### config.mk
export PLATFORM = asap7
export DESIGN_NAME = fir_stream_driver
export DESIGN_NICKNAME = d
export VERILOG_FILES = /design/src/rtl/fir_stream_driver.sv
export SDC_FILE = /design/constraint.sdc
export NUM_CORES = 1
export LEC_CHECK = 0
export ABC_CLOCK_PERIOD_IN_PS = 730
export BUFFER_PORTS_ARGS = -buffer_cell BUFx3_ASAP7_75t_R
export CORE_MARGIN = 1
export CORE_UTILIZATION = 60
export CORNER = TC
export DETAILED_ROUTE_END_ITERATION = 12
export GPL_ROUTABILITY_DRIVEN = 0
export PLACE_DENSITY = 0.93
export SLEW_MARGIN = 20
export SYNTH_ARGS = -nofsm -noshare
export SYNTH_HDL_FRONTEND = slang
export SYNTH_SLANG_ARGS = --single-unit
### constraint.sdc
# times in ps, capacitances in fF
create_clock -name clk -period 730 [get_ports clk]
set_input_delay 146 -clock clk [delete_from_list [all_inputs] [get_ports clk]]
set_output_delay 146 -clock clk [all_outputs]
set_load 3 [all_outputs]
### src/rtl/fir_stream_driver.sv
// fir_stream_driver: buffers tagged host bytes in a FIFO and replays them to
// the FIR input at a programmable pace, switching the coeff/sample mode line.
// Ports:
//   clk, rst_n            clock, async active-low reset
//   enable, flush         pace enable, sync clear of FIFO/FSM/mode
//   rate_div              emit opportunity every rate_div+1 cycles
//   wr_en/wr_coeff/wr_data host write strobe, tag, byte
//   full/empty/level      FIFO status
//   overflow              sticky rejected-write flag
//   x_n/s_axis_fir_tvalid/s_set_coeffs  FIR-side outputs
module fir_stream_driver #(
  parameter int DATA_W     = 8,
  parameter int FIFO_DEPTH = 8,
  parameter int RATE_W     = 8,
  localparam int AW = $clog2(FIFO_DEPTH),
  localparam int LW = AW + 1
) (
  input  logic              clk,
  input  logic              rst_n,
  input  logic              enable,
  input  logic              flush,
  input  logic [RATE_W-1:0] rate_div,
  input  logic              wr_en,
  input  logic              wr_coeff,
  input  logic [DATA_W-1:0] wr_data,
  output logic              full,
  output logic              empty,
  output logic [LW-1:0]     level,
  output logic              overflow,
  output logic [DATA_W-1:0] x_n,
  output logic              s_axis_fir_tvalid,
  output logic              s_set_coeffs
);

  typedef struct packed {
    logic              tag;
    logic [DATA_W-1:0] data;
  } entry_t;

  typedef enum logic [1:0] {
    IDLE,
    SWITCH,
    EMIT
  } state_t;

  entry_t            mem [FIFO_DEPTH];
  entry_t            head;
  state_t            state;
  logic [AW-1:0]     wr_ptr;
  logic [AW-1:0]     rd_ptr;
  logic [LW-1:0]     count;
  logic [RATE_W-1:0] cnt;
  logic              tick;
  logic              wr_ok;
  logic              pop;
  logic              same;

  assign level = count;
  assign full  = (count == LW'(FIFO_DEPTH));
  assign empty = (count == '0);

  assign head  = mem[rd_ptr];
  assign same  = (head.tag == s_set_coeffs);
  assign tick  = enable && (cnt == '0);
  assign wr_ok = wr_en && !full && !flush;

  // SWITCH pops without a tick so data
  // follows the mode change by one cycle.
  always_comb begin
    pop = 1'b0;
    if (!flush) begin
      case (state)
        IDLE, EMIT: pop = tick && !empty && same;
        SWITCH:     pop = !empty;
        default:    pop = 1'b0;
      endcase
    end
  end

  always_ff @(posedge clk) begin
    if (wr_ok) begin
      mem[wr_ptr] <= '{tag: wr_coeff, data: wr_data};
    end
  end

  always_ff @(posedge clk or negedge rst_n) begin
    if (!rst_n) begin
      wr_ptr   <= '0;
      rd_ptr   <= '0;
      count    <= '0;
      overflow <= 1'b0;
    end else if (flush) begin
      wr_ptr   <= '0;
      rd_ptr   <= '0;
      count    <= '0;
      overflow <= 1'b0;
    end else begin
      if (wr_ok) wr_ptr <= wr_ptr + 1'b1;
      if (pop)   rd_ptr <= rd_ptr + 1'b1;
      case ({wr_ok, pop})
        2'b10:   count <= count + 1'b1;
        2'b01:   count <= count - 1'b1;
        default: count <= count;
      endcase
      if (wr_en && full) overflow <= 1'b1;
    end
  end

  always_ff @(posedge clk or negedge rst_n) begin
    if (!rst_n) begin
      cnt <= '0;
    end else if (flush) begin
      cnt <= '0;
    end else if (tick) begin
      cnt <= rate_div;
    end else if (enable) begin
      cnt <= cnt - 1'b1;
    end
  end

  always_ff @(posedge clk or negedge rst_n) begin
    if (!rst_n) begin
      state             <= IDLE;
      s_axis_fir_tvalid <= 1'b0;
      s_set_coeffs      <= 1'b0;
      x_n               <= '0;
    end else if (flush) begin
      state             <= IDLE;
      s_axis_fir_tvalid <= 1'b0;
      s_set_coeffs      <= 1'b0;
    end else begin
      s_axis_fir_tvalid <= 1'b0;
      case (state)
        IDLE, EMIT: begin
          if (tick && !empty) begin
            if (same) begin
              state             <= EMIT;
              s_axis_fir_tvalid <= 1'b1;
              x_n               <= head.data;
            end else begin
              state        <= SWITCH;
              s_set_coeffs <= head.tag;
            end
          end else begin
            state <= IDLE;
          end
        end
        SWITCH: begin
          if (!empty) begin
            state             <= EMIT;
            s_axis_fir_tvalid <= 1'b1;
            x_n               <= head.data;
          end else begin
            state <= IDLE;
          end
        end
        default: state <= IDLE;
      endcase
    end
  end

endmodule
Yosys cells after proc, flatten, opt, wreduce, memory -nomap -nowiden --
Memory sizes are Yosys's and may differ from the RTL's. Index checks and enable logic that the tools add are counted.
Word-level totals: register bits after elaboration 31, RAM bits 72, input bits 22, output and inout port bits 17, logic and storage cells 82, memories kept 1
Memory list:
- mem | depth 8, width 9, read ports 1, clocked after Yosys merged registers in 0, wr ports 1, RTL line 46 | entry_t mem [FIFO_DEPTH];
Operators by class: add/subtract/negate cells 5, equality and inequality tests 10, multiplexer cells 33, bitwise logic cells 1, reduce and logical (&&, ||, !) cells 23
Operators with widths (number):
- $mux 8 | 6
- $pmux 8 s2 | 1
- $mux 1 | 13
- $mux 3 | 4
- $reduce_bool 2->1 | 6
- $logic_not 8->1 | 1
- $mux 2 | 4
- $ne 2x2->1 const B | 4
- $pmux 4 s2 | 1
- $sub 8x1->8 const B | 1
- $add 3x1->3 const B | 2
- $logic_and 1x1->1 | 6
- $reduce_bool 3->1 | 2
- $reduce_and 5->1 | 1
- $add 4x1->4 const B | 1
- $eq 2x1->1 const B | 2
- $eq 2x2->1 const B | 2
- $eq 4x4->1 const B | 1
- $logic_not 4->1 | 1
- $mux 4 | 1
- $pmux 1 s2 | 2
- $pmux 2 s2 | 1
- $sub 4x1->4 const B | 1
- $logic_not 1->1 | 3
- other kinds (5) | 5

Longest topological paths before layout --
depth after elaboration 9, depth in mapped cells 13

Worst setup path after synthesis --
No wires, ideal clock.
path type in2reg, from input port enable, to register count[2], in the netlist level[2], setup time 23.3 ps, data arrival time 482.4 ps, required time 706.7 ps, setup slack 224.4 ps, stages on the path 12, buffers on the path 1, cell sequence AND5x1 -> NAND2x1 -> OR2x2 -> OR5x1 -> AND3x1 -> BUFx3 -> FAx1 -> OR3x1 -> OR4x1 -> AND3x1 -> OA211x2 -> OAI21x1
Between the ends: word-level cells in the longest chain between the ends 8, elaborated cells between the ends (all ways) 10
RTL lines:
- from (decl) | RTL line 20 | input logic enable,
- $logic_and 1x1->1 (*) | RTL line 64 | assign tick = enable && (cnt == '0);
- $logic_and 1x1->1 (*) (2 in series) | RTL line 73 | IDLE, EMIT: pop = tick && !empty && same;
- $pmux 1 s2 (*) | RTL line 72 | case (state)
- $mux 1 (*) | RTL line 71 | if (!flush) begin
- $eq 2x1->1 or $eq 2x2->1 (tied branches) | RTL line 100 | case ({wr_ok, pop})
- $pmux 4 s2 | RTL line 100
- $mux 4 | RTL line 92 | end else if (flush) begin
- to (signal assigned) | RTL line 101 | 2'b10: count <= count + 1'b1;
- to (signal assigned) | RTL line 102 | 2'b01: count <= count - 1'b1;
- to (signal assigned) | RTL line 103 | default: count <= count;
- to (decl) | RTL line 51 | logic [LW-1:0] count;
Every way passes the cells marked *; elsewhere a longest branch is shown, timed or not. A chain may end at the register's enable or synchronous reset.

Final worst setup path --
from register rd_ptr[1], to register count[2], in the netlist level[2]
Between the ends: word-level cells in the longest chain between the ends 8, elaborated cells between the ends (all ways) 10
RTL lines:
- from (decl) | RTL line 50 | logic [AW-1:0] rd_ptr;
- from (signal assigned) | RTL line 99 | if (pop) rd_ptr <= rd_ptr + 1'b1;
- $mem_v2 8x9 (*)
- $eq 1x1->1 (*) | RTL line 63 | assign same = (head.tag == s_set_coeffs);
- $logic_and 1x1->1 (*) | RTL line 73
- $pmux 1 s2 (*) | RTL line 72
- $mux 1 (*) | RTL line 71
- $eq 2x1->1 or $eq 2x2->1 (tied branches) | RTL line 100
- $pmux 4 s2 | RTL line 100
- $mux 4 | RTL line 92
Marks and branches as above.

==> flow_summary.html <==
<table>
<tr><th>Metric</th><th>Value</th></tr>
<tr><th colspan="2">Critical path</th></tr>
<tr><td>Count of cells along the worst register-to-register path</td><td>11</td></tr>
<tr><td>Arrival @ worst endpoint</td><td>620 ps</td></tr>
<tr><td>CP top delay family</td><td>simple AND/OR/NAND/NOR gates</td></tr>
<tr><td>Most Frequent Cell on Critical Path</td><td>AND3x1_ASAP7_75t_R</td></tr>
<tr><td>Category of the most critical setup path</td><td>flop to flop</td></tr>
<tr><td>Crit path max-delay cell type</td><td>DFFASRHQNx1_ASAP7_75t_R</td></tr>
<tr><td>Largest stage delay on the critical path</td><td>120 ps</td></tr>
<tr><td>Path length in cells of the critical path</td><td>11</td></tr>
<tr><td>Last element of the critical path</td><td>level[2]$_DFFE_PN0P_</td></tr>
<tr><td>Peak fanout along the critical path</td><td>23</td></tr>
<tr><td>R2R Path Start</td><td>rd_ptr[1]$_DFFE_PN0P_</td></tr>
<tr><td>Kind of end point of the critical path</td><td>flop</td></tr>
<tr><td>Required time of the worst setup path</td><td>781 ps</td></tr>
<tr><td>Worst setup path startpoint</td><td>rd_ptr[1]$_DFFE_PN0P_</td></tr>
<tr><td>R2R Setup Slk</td><td>161 ps</td></tr>
<tr><td>Startpoint type of the worst setup path</td><td>flop</td></tr>
<tr><td>Worst path bufs/invs</td><td>1</td></tr>
<tr><td>Worst flop-to-flop path endpoint</td><td>level[2]$_DFFE_PN0P_</td></tr>
<tr><td>Cells along the critical path</td><td>INVx1 -&gt; AND2x2 -&gt; AO21x1 -&gt; OR5x1 -&gt; AND3x1 -&gt; FAx1 -&gt; OR3x1 -&gt; OR4x1 -&gt; AND3x1 -&gt; OA211x2 -&gt; OAI21x1</td></tr>
<tr><th colspan="2">Synthesis</th></tr>
<tr><td>Post-synth top area share</td><td>0.279</td></tr>
<tr><td>Complex-gate fraction of the synthesized area</td><td>0.227</td></tr>
<tr><td>Post-synth cell types</td><td>33</td></tr>
<tr><td>Most area-hungry cell type in the Yosys netlist</td><td>DFFHQNx1_ASAP7_75t_R</td></tr>
<tr><td>Adder-cell area share of the yosys netlist</td><td>0.00271</td></tr>
<tr><td>Cell types with the largest area share after synthesis</td><td>DFFHQNx1_ASAP7_75t_R 28%, DFFASRHQNx1_ASAP7_75t_R 15%, NOR2x1_ASAP7_75t_R 11%, AO21x1_ASAP7_75t_R 9.8%, OA211x2_ASAP7_75t_R 6.0%</td></tr>
<tr><td>Top_reg_cell synth</td><td>DFFHQNx1_ASAP7_75t_R</td></tr>
<tr><td>Post-synthesis instance total</td><td>588</td></tr>
<tr><td>Ranking of synthesized cells by instance count</td><td>94 x NOR2x1_ASAP7_75t_R, 84 x AO21x1_ASAP7_75t_R, 72 x DFFHQNx1_ASAP7_75t_R</td></tr>
<tr><td>Leading cell type by number of instances after synthesis</td><td>NOR2x1_ASAP7_75t_R</td></tr>
<tr><td>Main combinational cell family by area after synthesis</td><td>simple AND/OR/NAND/NOR gates</td></tr>
<tr><td>Share of synthesized registers carrying an async set or reset</td><td>0.294</td></tr>
<tr><td>Post-synthesis instance area</td><td>75.3 um^2</td></tr>
<tr><td>Post-synthesis share of cell area spent on xor and xnor gates</td><td>0.00213</td></tr>
<tr><td>Number of storage elements in the synthesis netlist</td><td>102</td></tr>
<tr><td>Ys Warns</td><td>1</td></tr>
<tr><td>Area fraction in and, or, nand and nor cells after synthesis</td><td>0.267</td></tr>
<tr><td>Portion of the post-synthesis area used by sequential elements</td><td>0.430</td></tr>
<tr><td>Synthesized area divided by synthesized cell count</td><td>0.128 um^2</td></tr>
<tr><th colspan="2">Route</th></tr>
<tr><td>Average vias per placed instance</td><td>7.30</td></tr>
<tr><td>ANT nets after route</td><td>0</td></tr>
<tr><td>DRC violation total after the first TritonRoute iteration</td><td>160</td></tr>
<tr><td>Total length of routed M4 wires</td><td>151 um</td></tr>
<tr><td>DR vias</td><td>5239</td></tr>
<tr><td>M3 routed wirelength</td><td>709 um</td></tr>
<tr><td>Wire per inst</td><td>1.93 um</td></tr>
<tr><td>WL M2</td><td>503 um</td></tr>
<tr><td>Number of remaining DRC errors</td><td>0</td></tr>
<tr><td>Detailed-router iteration count before antenna repair</td><td>4</td></tr>
<tr><td>Total length of routed wires</td><td>1390 um</td></tr>
<tr><th colspan="2">Finish</th></tr>
<tr><td>Fillers</td><td>614</td></tr>
<tr><td>Share of the core filled with cells</td><td>0.666</td></tr>
<tr><td>Antenna diodes</td><td>0</td></tr>
<tr><td>Share of layout cells above drive strength 1</td><td>0.217</td></tr>
<tr><td>Final net count</td><td>654</td></tr>
<tr><td>Synth-to-layout area growth</td><td>9.37%</td></tr>
<tr><th colspan="2">Clocking</th></tr>
<tr><td>Buffers inserted during post-CTS setup optimization</td><td>0</td></tr>
<tr><td>Hold-fix buffers, CTS</td><td>0</td></tr>
<tr><td>Clock transition time at the flip-flop clock pins of the worst setup and hold paths</td><td>32 ps</td></tr>
<tr><td>Worst-skew pair later-pin latency</td><td>71 ps</td></tr>
<tr><td>Clock tree from TritonCTS</td><td>done</td></tr>
<tr><td>CTS root buf</td><td>BUFx4_ASAP7_75t_R</td></tr>
<tr><td>Count of instances resized after the clock tree is built</td><td>0</td></tr>
<tr><td>TritonCTS buffer count</td><td>9</td></tr>
<tr><td>Clock buffer depth</td><td>2</td></tr>
<tr><td>CTS Sinks</td><td>102</td></tr>
<tr><td>Maximum level of the CTS H-tree</td><td>3</td></tr>
<tr><th colspan="2">Timing</th></tr>
<tr><td>Portion of the clock cycle consumed by the worst path in the final layout</td><td>0.780</td></tr>
<tr><td>Final number of max-transition violations</td><td>0</td></tr>
<tr><td>Clock period minus final worst setup slack</td><td>569 ps</td></tr>
<tr><td>Final Skew</td><td>6.12 ps</td></tr>
<tr><td>Transition time of the tightest slew-check pin</td><td>207 ps</td></tr>
<tr><td>Hold Fails Final Rpt</td><td>0</td></tr>
<tr><td>Setup repair after global routing missed its margin</td><td>no</td></tr>
<tr><td>Setup-failing EPs final</td><td>0</td></tr>
<tr><td>Final WS setup</td><td>161 ps</td></tr>
<tr><td>Max Clock Freq</td><td>1760 MHz</td></tr>
<tr><td>Setup_tns</td><td>0 ps</td></tr>
<tr><td>Max-slew headroom at the worst pin</td><td>0.352</td></tr>
<tr><th colspan="2">Global routing</th></tr>
<tr><td>GR Overflow Total</td><td>0</td></tr>
<tr><td>Global-route wire length before repair</td><td>2310 um</td></tr>
<tr><td>GRT Util Overall</td><td>0.0999</td></tr>
<tr><td>Pin count of the biggest net entering global routing</td><td>67</td></tr>
<tr><td>Number of global-route vias before repair</td><td>4844</td></tr>
<tr><th colspan="2">Floorplanning</th></tr>
<tr><td>Cell Rows</td><td>41</td></tr>
<tr><td>I/O pin count</td><td>39</td></tr>
<tr><td>Floorplan die height</td><td>13.2 um</td></tr>
<tr><td>Total die area</td><td>174 um^2</td></tr>
<tr><td>Placeable core region</td><td>124 um^2</td></tr>
<tr><td>Die Wd</td><td>13.2 um</td></tr>
<tr><td>Initial cell density of the core</td><td>0.609</td></tr>
<tr><th colspan="2">Power and ir drop</th></tr>
<tr><td>Max VDD drop</td><td>0.00507 V</td></tr>
<tr><td>Power density over cell area</td><td>6370 nW/um^2</td></tr>
<tr><td>Leak pwr</td><td>64.0 nW</td></tr>
<tr><th colspan="2">Worst hold path</th></tr>
<tr><td>Class of the tightest hold or removal check</td><td>flop to flop</td></tr>
<tr><th colspan="2">Outcome</th></tr>
<tr><td>Result of the run</td><td>complete, no violations</td></tr>
<tr><th colspan="2">Placement</th></tr>
<tr><td>Count of input and output buffers</td><td>38</td></tr>
<tr><td>HPWL after detailed placement</td><td>948 um</td></tr>
<tr><td>Setup Slack @ Placement</td><td>177 ps</td></tr>
<tr><th colspan="2">Run</th></tr>
<tr><td>Reported max-cap violation count</td><td>0</td></tr>
</table>
==> kinds of logic after synthesis <==
| logic type | count (synthesis) |
|---|---|
| and+or+nand+nor | 221 |
| AOI/OAI and AO/OA | 168 |
| DFF | 102 |
| buffers and inverters | 94 |
| xor gates and xnor gates | 1 |
| adders and majority gates | 1 |
| other | 1 |
==> worst reg2reg max path, stage by stage, from the launching register on <==
cell and delay [ps]:
DFFASRHQNx1_ASAP7_75t_R 120, INVx1_ASAP7_75t_R 88, AND2x2_ASAP7_75t_R 41, AO21x1_ASAP7_75t_R 35, OR5x1_ASAP7_75t_R 29, AND3x1_ASAP7_75t_R 39
FAx1_ASAP7_75t_R 47, OR3x1_ASAP7_75t_R 42, OR4x1_ASAP7_75t_R 38, AND3x1_ASAP7_75t_R 20, OA211x2_ASAP7_75t_R 38, OAI21x1_ASAP7_75t_R 13
==> per-stage QoR <==
step	instance area [um^2]	instances	power, mW	hold slack [ps]
finish	82.4	718	0.525	70.1
global route	82.4	718	0.541	72.3
CTS	82.4	718	0.525	70.2
detailed placement	79.7	702	0.423	70.7
global placement	79.7	702	0.419	69.7
floorplan	76.6	617	0.391	65.8
==> where the power goes <==
group          leakage [nW]  internal, mW  switching, mW
Combinational          40.5        0.0913         0.0809
Sequential             20.8         0.214         0.0310
Clock                  2.75        0.0464         0.0613
Total                  64.0         0.351          0.173
==> metal layers <==
layer,track usage,vias up,part of all wire
M1,-,2051,-
M2,0.229,2797,0.36
M3,0.208,363,0.51
M4,0.0332,28,0.11
M5,0.0173,0,0.014
M6,0,0,0
M7,0,-,0
==> cell usage in the layout (no fill, tap or decap), types with 23 or more instances in the layout <==
master and count:
NOR2x1_ASAP7_75t_R 94, AO21x1_ASAP7_75t_R 84, DFFHQNx1_ASAP7_75t_R 72, INVx1_ASAP7_75t_R 57, NAND2x1_ASAP7_75t_R 45, BUFx3_ASAP7_75t_R 40, OA211x2_ASAP7_75t_R 39, OR3x1_ASAP7_75t_R 30
DFFASRHQNx1_ASAP7_75t_R 30, TIEHIx1_ASAP7_75t_R 30, OA21x2_ASAP7_75t_R 23
==> how the worst min path moves through the flow <==
stage | cells past startpoint | start | end
after floorplan | 2 | mem[7][0]$_DFFE_PP_ | mem[7][0]$_DFFE_PP_
after global placement | 2 | mem[7][0]$_DFFE_PP_ | mem[7][0]$_DFFE_PP_
after detailed placement | 2 | mem[7][0]$_DFFE_PP_ | mem[7][0]$_DFFE_PP_
after CTS | 2 | mem[7][0]$_DFFE_PP_ | mem[7][0]$_DFFE_PP_
after global routing | 2 | x_n[4]$_DFFE_PN0P_ | x_n[4]$_DFFE_PN0P_
final | 2 | mem[7][0]$_DFFE_PP_ | mem[7][0]$_DFFE_PP_
==> sequential cells by signal, indices dropped and copies added, names as in the netlist <==
name               count
s_set_coeffs           1
s_axis_fir_tvalid      1
mem                   72
wr_ptr                 3
rd_ptr                 3
x_n                    8
level                  4
overflow               1
cnt                    8
state                  1
==> layout make-up <==
class	instances	area, um^2	area share
tie	30	1.31	0.0159
sequential	102	32.4	0.393
tap	82	2.39	0.0290
clock inverter	5	1.17	0.0142
timing repair buffer	40	3.50	0.0425
clock buffer	11	1.56	0.0189
multi-input combinational	391	37.6	0.456
inverter	57	2.49	0.0303
No activity file was read; power rests on OpenSTA's default activity.
